==> src/rtl/prog_mem_pkg.sv <==
// Shared definitions for the CPU program/data memory and its readback path.
package prog_mem_pkg;

  // Memory geometry, common to the memory, the programming port and the reader.
  localparam int ADDR_W = 11;
  localparam int DATA_W = 32;

  // Reader sequencing states.
  typedef enum logic [1:0] {
    ST_IDLE,
    ST_ISSUE,
    ST_DRAIN,
    ST_DONE
  } rd_state_t;

  // One buffered readback word together with the address it came from.
  typedef struct packed {
    logic [ADDR_W-1:0] adrs;
    logic [DATA_W-1:0] data;
  } rd_entry_t;

endpackage

==> src/rtl/rd_stream_fifo.sv <==
// Small synchronous FIFO of {adrs, data} entries feeding the readback stream.
// A push is accepted while full if a pop happens in the same cycle; flush
// empties the FIFO on the next edge and wins over push/pop.
module rd_stream_fifo
  import prog_mem_pkg::*;
#(
  parameter int DEPTH = 2,
  parameter int CNT_W = $clog2(DEPTH + 1)
) (
  input  logic             clk,
  input  logic             resetn,
  input  logic             push,
  input  logic             pop,
  input  logic             flush,
  input  rd_entry_t        wr_entry,
  output rd_entry_t        rd_entry,
  output logic             full,
  output logic             empty,
  output logic [CNT_W-1:0] count
);

  localparam int PTR_W = (DEPTH > 1) ? $clog2(DEPTH) : 1;
  localparam logic [PTR_W-1:0] LAST_PTR = PTR_W'(DEPTH - 1);

  rd_entry_t        r_mem [DEPTH];
  logic [PTR_W-1:0] r_wr_ptr;
  logic [PTR_W-1:0] r_rd_ptr;
  logic [CNT_W-1:0] r_count;
  logic             w_do_push;
  logic             w_do_pop;

  // Pointer advance with wrap, valid for non power-of-two depths too.
  function automatic logic [PTR_W-1:0] ptr_inc(input logic [PTR_W-1:0] p);
    return (p == LAST_PTR) ? '0 : p + 1'b1;
  endfunction

  assign empty     = (r_count == '0);
  assign full      = (r_count == CNT_W'(DEPTH));
  assign count     = r_count;
  assign w_do_pop  = pop && !empty;
  assign w_do_push = push && (!full || w_do_pop);
  assign rd_entry  = r_mem[r_rd_ptr];

  // Pointer and occupancy bookkeeping.
  always_ff @(posedge clk or negedge resetn) begin
    // NOTE: sequential state is updated with <= so every register samples pre-edge values.
    if (!resetn) begin
      r_wr_ptr <= '0;
      r_rd_ptr <= '0;
      r_count  <= '0;
    end else if (flush) begin
      r_wr_ptr <= '0;
      r_rd_ptr <= '0;
      r_count  <= '0;
    end else begin
      if (w_do_push) r_wr_ptr <= ptr_inc(r_wr_ptr);
      if (w_do_pop)  r_rd_ptr <= ptr_inc(r_rd_ptr);
      r_count <= r_count + CNT_W'(w_do_push) - CNT_W'(w_do_pop);
    end
  end

  // Entry storage.
  // NOTE: storage has no reset; occupancy decides validity, so the array can map to plain RAM/flops without reset.
  always_ff @(posedge clk) begin
    if (w_do_push && !flush) r_mem[r_wr_ptr] <= wr_entry;
  end

endmodule

==> src/rtl/prog_mem_reader.sv <==
// Readback engine: while the CPU is halted, reads a block of words from the
// memory read port and streams them out on a valid/ready interface.
// Word widths come from prog_mem_pkg. FIFO_DEPTH must be >= RD_LAT+1 for
// full throughput and correct credit accounting.
module prog_mem_reader
  import prog_mem_pkg::*;
#(
  parameter int RD_LAT     = 1,
  parameter int FIFO_DEPTH = 2
) (
  input  logic              clk,
  input  logic              resetn,
  input  logic              cpu_en,
  input  logic              start,
  input  logic [ADDR_W-1:0] base_adrs,
  input  logic [ADDR_W:0]   count,
  output logic              r_enable,
  output logic [ADDR_W-1:0] r_adrs,
  input  logic [DATA_W-1:0] r_data,
  output logic              dout_valid,
  input  logic              dout_ready,
  output logic [DATA_W-1:0] dout_data,
  output logic [ADDR_W-1:0] dout_adrs,
  output logic              busy,
  output logic              done,
  output logic              aborted
);

  localparam int OCC_W = $clog2(FIFO_DEPTH + 1);
  localparam int CRD_W = $clog2(FIFO_DEPTH + RD_LAT + 2);
  localparam logic [ADDR_W:0] REM_ONE = (ADDR_W + 1)'(1);

  rd_state_t         r_state;
  logic [ADDR_W-1:0] r_cur_adrs;
  logic [ADDR_W:0]   r_remaining;
  logic              r_busy;
  logic              r_done;
  logic              r_aborted;
  logic [RD_LAT-1:0] r_pipe_vld;
  logic [ADDR_W-1:0] r_pipe_adrs [RD_LAT];

  logic              w_active;
  logic              w_abort;
  logic              w_pop;
  logic              w_push;
  logic              w_issue;
  logic              w_drained;
  logic [CRD_W-1:0]  w_infl;
  logic [CRD_W-1:0]  w_used;
  logic [CRD_W-1:0]  w_cap;
  logic              w_fifo_full;
  logic              w_fifo_empty;
  logic [OCC_W-1:0]  w_fifo_count;
  rd_entry_t         w_ret_entry;
  rd_entry_t         w_head;

  assign w_active = (r_state == ST_ISSUE) || (r_state == ST_DRAIN);
  assign w_abort  = w_active && cpu_en;
  assign w_pop    = !w_fifo_empty && dout_ready;

  // Reads currently travelling through the memory latency pipe.
  always_comb begin
    // NOTE: default assignment first so no latch is inferred.
    w_infl = '0;
    for (int i = 0; i < RD_LAT; i++) w_infl = w_infl + CRD_W'(r_pipe_vld[i]);
  end

  // Credit > 0 when buffered + in-flight words leave room, counting the slot
  // freed by a pop this cycle so a steady stream sustains one word per cycle.
  assign w_used  = CRD_W'(w_fifo_count) + w_infl;
  assign w_cap   = CRD_W'(FIFO_DEPTH) + CRD_W'(w_pop);
  assign w_issue = (r_state == ST_ISSUE) && !cpu_en && (w_used < w_cap);

  // Last word leaves the FIFO this cycle (or already has) with nothing pending.
  assign w_drained = (w_infl == '0) &&
                     ((w_fifo_count == '0) || ((w_fifo_count == OCC_W'(1)) && w_pop));

  // Returning data lines up with its address at the end of the delay pipe.
  assign w_ret_entry = '{adrs: r_pipe_adrs[RD_LAT-1], data: r_data};
  assign w_push      = r_pipe_vld[RD_LAT-1] && !w_abort && (!w_fifo_full || w_pop);

  // Memory latency pipe: carries issue strobes and addresses RD_LAT cycles.
  always_ff @(posedge clk or negedge resetn) begin
    if (!resetn) begin
      r_pipe_vld <= '0;
      for (int i = 0; i < RD_LAT; i++) r_pipe_adrs[i] <= '0;
    end else if (w_abort) begin
      r_pipe_vld <= '0;
    end else begin
      r_pipe_vld[0]  <= w_issue;
      r_pipe_adrs[0] <= r_cur_adrs;
      for (int i = 1; i < RD_LAT; i++) begin
        r_pipe_vld[i]  <= r_pipe_vld[i-1];
        r_pipe_adrs[i] <= r_pipe_adrs[i-1];
      end
    end
  end

  // Dump sequencer with registered busy/done/aborted.
  always_ff @(posedge clk or negedge resetn) begin
    if (!resetn) begin
      r_state     <= ST_IDLE;
      r_cur_adrs  <= '0;
      r_remaining <= '0;
      r_busy      <= 1'b0;
      r_done      <= 1'b0;
      r_aborted   <= 1'b0;
    end else begin
      r_done    <= 1'b0;
      r_aborted <= 1'b0;
      case (r_state)
        ST_IDLE: begin
          if (start && !cpu_en) begin
            r_cur_adrs  <= base_adrs;
            r_remaining <= count;
            r_busy      <= 1'b1;
            // An empty dump skips issuing and finishes through the drain check.
            r_state     <= (count == '0) ? ST_DRAIN : ST_ISSUE;
          end
        end
        ST_ISSUE: begin
          if (cpu_en) begin
            r_state   <= ST_DONE;
            r_busy    <= 1'b0;
            r_done    <= 1'b1;
            r_aborted <= 1'b1;
          end else if (w_issue) begin
            r_cur_adrs  <= r_cur_adrs + 1'b1;
            r_remaining <= r_remaining - 1'b1;
            if (r_remaining == REM_ONE) r_state <= ST_DRAIN;
          end
        end
        ST_DRAIN: begin
          if (cpu_en) begin
            r_state   <= ST_DONE;
            r_busy    <= 1'b0;
            r_done    <= 1'b1;
            r_aborted <= 1'b1;
          end else if (w_drained) begin
            r_state <= ST_DONE;
            r_busy  <= 1'b0;
            r_done  <= 1'b1;
          end
        end
        ST_DONE: begin
          r_state <= ST_IDLE;
        end
        default: begin
          r_state <= ST_IDLE;
          r_busy  <= 1'b0;
        end
      endcase
    end
  end

  rd_stream_fifo #(
    .DEPTH (FIFO_DEPTH),
    .CNT_W (OCC_W)
  ) u_fifo (
    .clk      (clk),
    .resetn   (resetn),
    .push     (w_push),
    .pop      (w_pop),
    .flush    (w_abort),
    .wr_entry (w_ret_entry),
    .rd_entry (w_head),
    .full     (w_fifo_full),
    .empty    (w_fifo_empty),
    .count    (w_fifo_count)
  );

  assign r_enable   = w_issue;
  assign r_adrs     = r_cur_adrs;
  assign dout_valid = !w_fifo_empty;
  // Head entry is forced to zero while empty so the stream reads 0 out of reset.
  assign dout_data  = w_fifo_empty ? '0 : w_head.data;
  assign dout_adrs  = w_fifo_empty ? '0 : w_head.adrs;
  assign busy       = r_busy;
  assign done       = r_done;
  assign aborted    = r_aborted;

endmodule

==> config.mk <==
export PLATFORM = ihp-sg13g2
export DESIGN_NAME = prog_mem_reader
export DESIGN_NICKNAME = d
export VERILOG_FILES = /design/src/rtl/prog_mem_pkg.sv /design/src/rtl/rd_stream_fifo.sv /design/src/rtl/prog_mem_reader.sv
export SDC_FILE = /design/constraint.sdc
export NUM_CORES = 1
export LEC_CHECK = 0
export ABC_AREA = 1
export ABC_CLOCK_PERIOD_IN_PS = 2200
export BUFFER_PORTS_ARGS = -buffer_cell sg13g2_buf_4
export CAP_MARGIN = 20
export CORE_UTILIZATION = 40
export DETAILED_ROUTE_END_ITERATION = 8
export PLACE_DENSITY = 0.71
export SYNTH_ARGS = -nofsm -noshare
export SYNTH_HDL_FRONTEND = slang
export SYNTH_SLANG_ARGS = --single-unit
==> constraint.sdc <==
create_clock -name clk -period 2.2 [get_ports clk]
set_clock_uncertainty 0.15 [all_clocks]
set_input_delay 0.22 -clock clk [delete_from_list [all_inputs] [get_ports clk]]
set_output_delay 0.22 -clock clk [all_outputs]
set_load 0.005 [all_outputs]
Word-level counts from Yosys, hierarchy flattened
Memories as Yosys holds them, arrays and structs flattened.
Cells that the tools add are included.
{ "word_totals": {"ff_bits": 44, "ramBits": 86, "in_bits": 60, "out_inout_bits": 59, "memories": 1} }
{ "classes": {"addsub": 8, "order_cmp": 1, "eq_ne": 13, "mux": 38, "n_reduce_logical": 32} }
{ "memory_table": {"columns": ["memory", "words", "word_bits", "rd", "rd_ports_with_merged_regs", "write_ports", "line", "source"], "rows": [
  ["u_fifo.r_mem", 2, 43, 1, 0, 1, "rd_stream_fifo.sv:25", "rd_entry_t r_mem [DEPTH];"]
]} }
{ "ops": {"columns": ["cell", "count"], "rows": [
  ["two-way mux 11 bit", 4],
  ["two-way mux 12 bit", 3],
  ["two-way mux 32 bit", 1],
  ["one-hot mux 12 bit (2 select lines)", 1],
  ["one-hot mux 11 bit (2 select lines)", 1],
  ["two-way mux 1 bit", 17],
  ["two-way mux 2 bit", 8],
  ["equality test 12 x 1 -> 1 bit (second input constant)", 1],
  ["logical AND 1 bit", 12],
  ["zero test 12 bit", 1],
  ["AND reduction 4 bit", 3],
  ["subtractor 12 x 1 -> 12 bit (second input constant)", 1],
  ["adder 11 x 1 -> 11 bit (second input constant)", 1],
  ["inequality test 2 bit (second input constant)", 4],
  ["one-hot mux 2 bit (4 select lines)", 1],
  ["equality test 2 bit (second input constant)", 3],
  ["inequality test 3 bit (second input constant)", 2],
  ["nonzero test 2 bit", 3],
  ["equality test 2 x 1 -> 1 bit (second input constant)", 2],
  ["zero test 1 bit", 4],
  ["zero test 2 bit", 2],
  ["logical OR 1 bit", 4],
  ["adder 2 x 1 -> 3 bit", 1],
  ["adder 2 x 1 -> 3 bit (first input constant)", 1],
  ["other kinds (10)", 11]
]} }

Logic depth before layout (Yosys ltp)
Gate-level depths: netlist (run 1).
{ "logic_depth": {"depth_word": 10, "depth_mapped": 11} }

By module
A second synthesis (run 1) with hierarchy kept.
{ "unflattened": {"cells_unflattened": 725, "hier_area_um2": 11720.7} }
{ "by_module_without_submodules": {"columns": ["module", "instances", "cells_each", "area_each_um2", "seq_area_each_um2"], "rows": [
  ["rd_stream_fifo", 1, 409, 7399.1, 4409.0],
  ["prog_mem_reader", 1, 316, 4321.6, 1959.6]
]} }

Least setup slack after synthesis (run 1)
No wires, ideal clock.
{ "synth_path": {"path_kind": "register to register", "start": "reg r_state[1]", "end": "mem u_fifo.r_mem[0][32] in the netlist's numbering", "arrival_ps": 950, "path_slack_ps": 974, "path_stages_with_launch": 12, "n_path_buf": 4, "period_less_slack_ps": 1226, "cell_sequence": "dfrbpq_1 > nor2_2 > inv_2 > nand3_1 > buf_2 > inv_4 > nor2_2 > nand2b_1 > buf_4 > buf_4 > buf_8 > o21ai_1"} }
{ "synth_between": {"elab_chain_len": 10} }
{ "synth_lines": {"columns": ["item", "line", "source"], "rows": [
  ["start: declaration", "prog_mem_reader.sv:33", "rd_state_t r_state;"],
  ["start signal: assignment", "prog_mem_reader.sv:118", "r_state <= (count == '0) ? ST_DRAIN : ST_ISSUE;"],
  ["equality test 2 x 1 -> 1 bit / equality test 2 bit (equally long branches)", "prog_mem_reader.sv:57", "assign w_active = (r_state == ST_ISSUE) || (r_state == ST_DRAIN);"],
  ["logical OR 1 bit (*)", "prog_mem_reader.sv:57", null],
  ["logical AND 1 bit (*)", "prog_mem_reader.sv:58", "assign w_abort = w_active && cpu_en;"],
  ["named net u_fifo.flush", "rd_stream_fifo.sv:14", "input logic flush,"],
  ["zero test 1 bit (*)", "rd_stream_fifo.sv:65, prog_mem_reader.sv:80", null],
  ["logical AND 1 bit (2 in series)", "prog_mem_reader.sv:80", "assign w_push = r_pipe_vld[RD_LAT-1] && !w_abort && (!w_fifo_full || w_pop);"],
  ["logical AND 1 bit", "rd_stream_fifo.sv:41", "assign w_do_push = push && (!full || w_do_pop);"],
  ["logical AND 1 bit (*)", "rd_stream_fifo.sv:65", "if (w_do_push && !flush) r_mem[r_wr_ptr] <= wr_entry;"],
  ["two-way mux 1 bit (*)", "rd_stream_fifo.sv:65", null],
  ["two-way mux 1 bit (not written as such) (*)", "rd_stream_fifo.sv:65", null],
  ["end: declaration", "rd_stream_fifo.sv:25", null]
]} }
Mark *: on every way through the listed nets, which the timed path passes. The rest lies on a longest branch.

Worst setup path in the final report (run 1)
{ "layout_path": {"start": "reg u_fifo.r_count[1] (netlist: u_fifo.count[1])", "end": "out dout_data[27]"} }
{ "layout_between": {"elab_chain_len": 2} }
{ "layout_lines": {"columns": ["item", "line", "source"], "rows": [
  ["start: declaration", "rd_stream_fifo.sv:28", "logic [CNT_W-1:0] r_count;"],
  ["start signal: assignment", "rd_stream_fifo.sv:58", "r_count <= r_count + CNT_W'(w_do_push) - CNT_W'(w_do_pop);"],
  ["zero test 2 bit", "rd_stream_fifo.sv:37", "assign empty = (r_count == '0);"],
  ["two-way mux 32 bit", "prog_mem_reader.sv:176", "assign dout_data = w_fifo_empty ? '0 : w_head.data;"],
  ["end: declaration", "prog_mem_reader.sv:22", "output logic [DATA_W-1:0] dout_data,"]
]} }
No other way between the ends.

==> results_dict.tcl, run 1 <==
set metrics [dict create \
    die_y_um 205 \
    avgViaCountPerCell 5.16 \
    cts_num_sinks 130 \
    cp.required_ns 1.83 \
    ys_ff_latch 130 \
    tap_cells 0 \
    min_to "r_adrs[10]" \
    wirelength_um 22500 \
    antenna_found_initial 0 \
    wl_metal4_um 307 \
    hp-start "base_adrs[10]" \
    p_clk_frac 0.280 \
    yosysWarnings 1 \
    finalSetupTns_ns 0 \
    finalHoldViolCount 0 \
    setup_viol 0 \
    ir_worst_vdd_uv 11100 \
    yosys.area.top_type "dfrbpq_1" \
    final_max_slew_viol_count 0 \
    r2r_slack_ns 0.52 \
    area_growth_pct 42.6 \
    dp_slack_ns 0.457 \
    synth.avg_cell_area_sq_um 15.3 \
    worst_slew_pin_slew_ns 0.350 \
    cp.arrival_ns 1.50 \
    die_x_um 205 \
    grt_max_degree 17 \
    clock-root-buffer "buf_8" \
    first_pass_iters 4 \
    drt_iter0_drc 229 \
    period_share 0.848 \
    p_per_area_mw_per_mm2 654 \
    wl_per_cell_um 20.4 \
    r2r_end "r_adrs[6]" \
    cts_buffers 49 \
    p_int_mw 8.03 \
    ys_seq_area_frac 0.554 \
    reg2reg_from "u_fifo.count[1]" \
    cap_violations 0 \
    setup_ws_ns 0.333 \
    r2r_cells 9 \
    violations "fanout limit" \
    hpwl_um 16900 \
    post_cts_resized 0 \
    crit_type "reg2out" \
    endpoint_kind "output pin" \
    grtUsageTotal 0.0726 \
    hp-class "in2reg" \
    max_freq_mhz 536 \
    rows 44 \
    synth_cell_types 30 \
    ys_top_cells_by_area "dfrbpq_1 55%, o21ai_1 13%, nand2_1 9.1%" \
    critPathMaxFanout 8 \
    seq_power_share 0.478 \
    status "finished with violations" \
    wl_metal2_um 12000 \
    synth.cell_area_sq_mm 0.0115 \
    fin_crit_ns 1.87 \
    fin_util 0.584 \
    io_pins 119 \
    core_sq_mm 0.0281 \
    drt.antenna.violating_nets 0 \
    via_count 5676 \
    io_buffers 118 \
    h-tree-depth 5 \
    dieArea_sq_mm 0.0419 \
    path_clk_slew_ns 0.02 \
    cts_tree "built" \
    leakagePower_nw 867 \
    drc 0 \
    dp.cells 994 \
    grt_pass1_vias 5872 \
    fin_nets 1161 \
    routabilityCongestion 0.523 \
    cp-start-kind "flip-flop" \
    drv_fanout 1 \
    layout.cells.non_filler 1101 \
    drive_above_1_share 0.174 \
    finalPower_mw 10.7 \
    rsz0062_at_grt "no" \
    combinationalPowerShare 0.242 \
    clockBufferDepth 3 \
    start_util 0.409 \
    grt_overflow_total 0 \
    metal3_length_um 10200 \
    clock_latency_ns 0.36 \
    synth_cells 754 \
    hold_depth 4 \
    synth_top_area_frac 0.554 \
    diodes 0 \
    p_sw_mw 2.69 \
    max_slew_margin 0.860 \
    swShare 0.251 \
    grt_pass1_wl_um 35800 \
]
==> cell usage in the layout (no fill, tap or decap), types with 3 or more instances in the layout <==
cell type and count:
a22oi_1 5, nor2_2 6, tiehi 86, nand2_1 144
buf_4 119, nor2b_1 8, a21oi_1 66, dlygate4sd3_1 56
nand3_1 12, nor3_2 3, o21ai_1 168, nor2_1 23
buf_16 16, inv_1 112, buf_2 5, nor3_1 6
dfrbpq_1 130, buf_1 75, buf_8 34, nand2b_1 6
nor4_1 3
==> what timing repair did <==
item / 4_1_cts / 5_1_grt
hold buffers: 56 / 0
hold endpoints to repair: 94 / 0
setup buffers: 0 / 0
==> cell usage after synthesis <==
library cell    n
o21ai_1       168
nand2_1       144
dfrbpq_1      130
inv_1         110
a21oi_1        66
nor2_1         23
buf_1          20
buf_2          12
nand3_1        12
buf_4           8
nor2b_1         8
nand2b_1        6
nor2_2          6
nor3_1          6
a22oi_1         5
buf_8           5
nor3_2          3
nor4_1          3
a21o_1          2
a21oi_2         2
and2_1          2
inv_4           2
nand2_2         2
nand4_1         2
xnor2_1         2
and3_1          1
inv_2           1
nand2b_2        1
nor2b_2         1
tiehi           1
==> critical path: stages, from the launching register on <==
cell	delay [ns]
dfrbpq_1	0.21
nor2_1	0.05
inv_1	0.11
buf_1	0.23
buf_1	0.22
o21ai_1	0.08
a21oi_1	0.12
buf_4	0.13
==> logic make-up after synthesis <==
kind of cell,share of synthesized area
AOI/OAI and AO/OA,0.194
and+or+nand+nor,0.152
buffers and inverters,0.0970
DFF,0.554
xor gates and xnor gates,0.00252
other,0.000631
==> stage by stage <==
stage / hold slack (ns) / cell area, sq um
3_3_place_gp: 0.127 / 14000
6_report: 0.0174 / 16400
3_5_place_dp: 0.128 / 14000
4_1_cts: 0.000383 / 16400
5_1_grt: 0.0293 / 16400
2_1_floorplan: 0.116 / 12100
==> worst max path at each step <==
stage               cells after the start  slack, ns             from                   to
global route                            7       0.18  u_fifo.count[1]        dout_data[28]
global placement                       10       0.52       dout_ready            r_adrs[6]
floorplan                              11       0.97       r_state[1]  u_fifo.r_mem[0][32]
detailed placement                     11       0.46       dout_ready            r_adrs[6]
CTS                                     7       0.30  u_fifo.count[1]        dout_data[27]
finish                                  7       0.33  u_fifo.count[1]        dout_data[27]
==> area by class of cell <==
| cell class | instances | area, sq um |
|---|---|---|
| tie cells | 86 | 624 |
| multi-input cells | 465 | 4010 |
| flip-flops and latches | 130 | 6370 |
| clock buffers | 49 | 1500 |
| fillers | 1480 | 11700 |
| clock inverters | 2 | 10.9 |
| repair buffers | 256 | 3260 |
| inverters | 113 | 628 |
==> metal layers <==
metal,part of all wire,global-route usage,vias up
Metal5,0,0,-
Metal4,0.014,0,0
Metal3,0.45,0.118,73
Metal2,0.53,0.178,2459
Metal1,-,-,3144
==> registers in the layout, summed over array words and instances (netlist names) <==
signal,cells
u_fifo.r_mem,86
u_fifo.r_wr_ptr,1
aborted,1
u_fifo.count,2
r_pipe_vld,1
busy,1
r_adrs,11
u_fifo.r_rd_ptr,1
r_state,2
done,1
r_pipe_adrs,11
r_remaining,12
==> power groups by stage <==
stage	registers, mW	clock network (mW)	logic (mW)
5_1_grt	5.20	3.17	2.95
3_5_place_dp	5.14	0	2.52
3_3_place_gp	5.12	0	2.47
6_report	5.12	3.01	2.59
2_1_floorplan	5.02	0	1.59
4_1_cts	5.12	3.05	2.62
Power figures use the tool's default switching activity.
==> inputs of run 2 (changes only) <==
Settings changed: ABC_CLOCK_PERIOD_IN_PS 2200 to 1500, PLACE_DENSITY 0.71 to 0.74.
Clock period 2.2 ns to 1.5 ns, I/O delays scaled along.
==> results_dict.tcl, run 2 (same netlist as run 1, synthesis figures left out) <==
set metrics [dict create \
    path_clk_slew_ns 0.02 \
    dpl_cell_area_sq_mm 0.0142 \
    wl_metal4_um 522 \
    grtUsageTotal 0.0785 \
    largest_reg_flops 86 \
    max_slew_margin 0.906 \
    cp-start-kind "primary input" \
    leakagePower_nw 849 \
    cts_buffers 49 \
    core_sq_mm 0.0281 \
    mostFrequentLayoutCells "168 x o21ai_1, 138 x nand2_1, 126 x dfrbpq_1, 125 x buf_4, 109 x inv_1" \
    stdcell_area_sq_mm 0.0171 \
    crit_slowest_cell "dlygate4sd3_1" \
    nFillCells 1387 \
    crit_type "in2out" \
    first_pass_iters 4 \
    clock-root-buffer "buf_8" \
    grt_pass1_vias 6101 \
    wirelength_um 24800 \
    drv_fanout 1 \
    antenna_found_initial 0 \
    die_y_um 205 \
    cap_violations 0 \
    fin_crit_ns 1.46 \
    max_stage_delay_ns 0.37 \
    reg_top3 "u_fifo.r_mem x86, r_remaining x12" \
    final_common_cell "o21ai_1" \
    clockBufferDepth 3 \
    h-tree-depth 5 \
    hp-class "reg2reg" \
    rows 44 \
    cts_num_sinks 130 \
    io_pins 119 \
    cts_tree "built" \
    dp_slack_ns 0.0911 \
    cp_common_cell "buf_4" \
    avgViaCountPerCell 5.27 \
    ir_worst_vdd_uv 8190 \
    p_per_area_mw_per_mm2 956 \
    fin_nets 1190 \
    wl_metal2_um 13700 \
    violations "fanout limit" \
    drt.antenna.violating_nets 0 \
    grt_pass1_wl_um 38400 \
    setup_ws_ns 0.0378 \
    cp.arrival_ns 1.16 \
    routabilityCongestion 0.525 \
    start_util 0.409 \
    tap_cells 0 \
    setup_viol 0 \
    dieArea_sq_mm 0.0419 \
    finalHoldViolCount 0 \
    grt_max_degree 17 \
    wl_per_cell_um 22.0 \
    hold_depth 2 \
    metal3_length_um 10600 \
    critPathMaxFanout 4 \
    drt_iter0_drc 268 \
    area_growth_pct 48.9 \
    cp.required_ns 1.20 \
    via_count 5951 \
    die_x_um 205 \
    status "finished with violations" \
    final_max_slew_viol_count 0 \
    rsz0062_at_grt "yes" \
    hpwl_um 17900 \
    worst_slew_pin_slew_ns 0.235 \
    diodes 0 \
    drc 0 \
    multiInputGateArea_sq_mm 0.00411 \
    drive_above_1_share 0.226 \
    grt_overflow_total 0 \
    endpoint_kind "output pin" \
    max_freq_mhz 684 \
    clock_latency_ns 0.37 \
    period_share 0.975 \
    io_buffers 118 \
    largest-register "u_fifo.r_mem" \
    r2r_cells 11 \
    crit_chain "dlygate4sd3_1, buf_4, nand3_1, nand2_2, inv_2, nor3_2, buf_4" \
    register_area_sq_mm 0.00638 \
]
run 2: stage by stage:
step | utilization | hold WS (ns) | TNS (ns) | total power [mW] | instances
finish | 0.609 | 0.135 | 0 | 16.4 | 1130
global placement | 0.505 | 0.127 | 0 | 11.3 | 1007
detailed placement | 0.505 | 0.130 | 0 | 11.4 | 1007
global route | 0.609 | 0.150 | -0.162 | 17.2 | 1130
CTS | 0.597 | 0.138 | 0 | 16.1 | 1120
floorplan | - | 0.0970 | 0 | 9.69 | 839
run 2: final cells by class:
cell class	count	share of cell area
inverters	113	0.0370
flip-flops and latches	130	0.372
multi-input cells	465	0.240
clock buffers	49	0.0878
clock inverters	2	0.000636
repair buffers	285	0.226
tie cells	86	0.0364
run 2: final timing paths:
kind | from | slack, ns | endpoint
min reg2reg | u_fifo.r_mem[1][27] | 0.14 | u_fifo.r_mem[1][27]
max in group asynchronous | resetn | 0.59 | r_pipe_adrs[5]
max reg2reg | u_fifo.count[1] | 0.11 | u_fifo.r_mem[0][22]
min in group asynchronous | resetn | 0.22 | r_remaining[6]
max | dout_ready | 0.04 | r_enable
min | u_fifo.r_mem[1][27] | 0.14 | u_fifo.r_mem[1][27]
run 2: power by group:
group          switching (mW)  internal (mW)
Sequential              0.661           6.92
Clock                    1.26           3.16
Combinational            2.27           2.11
Total                    4.19           12.2
run 2: critical path, delay by kind of cell:
| family | cells | cell delay, ns |
|---|---|---|
| buf+inv | 4 | 0.66 |
| simple gates | 3 | 0.35 |
run 2: layer usage:
layer,track usage,vias to the layer above,part of all wire
Metal4,0.000744,0,0.021
Metal1,-,3216,-
Metal5,0,-,0
Metal2,0.200,2626,0.55
Metal3,0.122,109,0.43
run 2: what timing repair did:
action,4_1_cts,5_1_grt
endpoints found under the hold margin,101,0
hold buffers,61,0
pin swaps,0,9
gates resized for setup,18,53
setup buffers,2,10
endpoints found under the setup margin,40,99
gates cloned,0,0
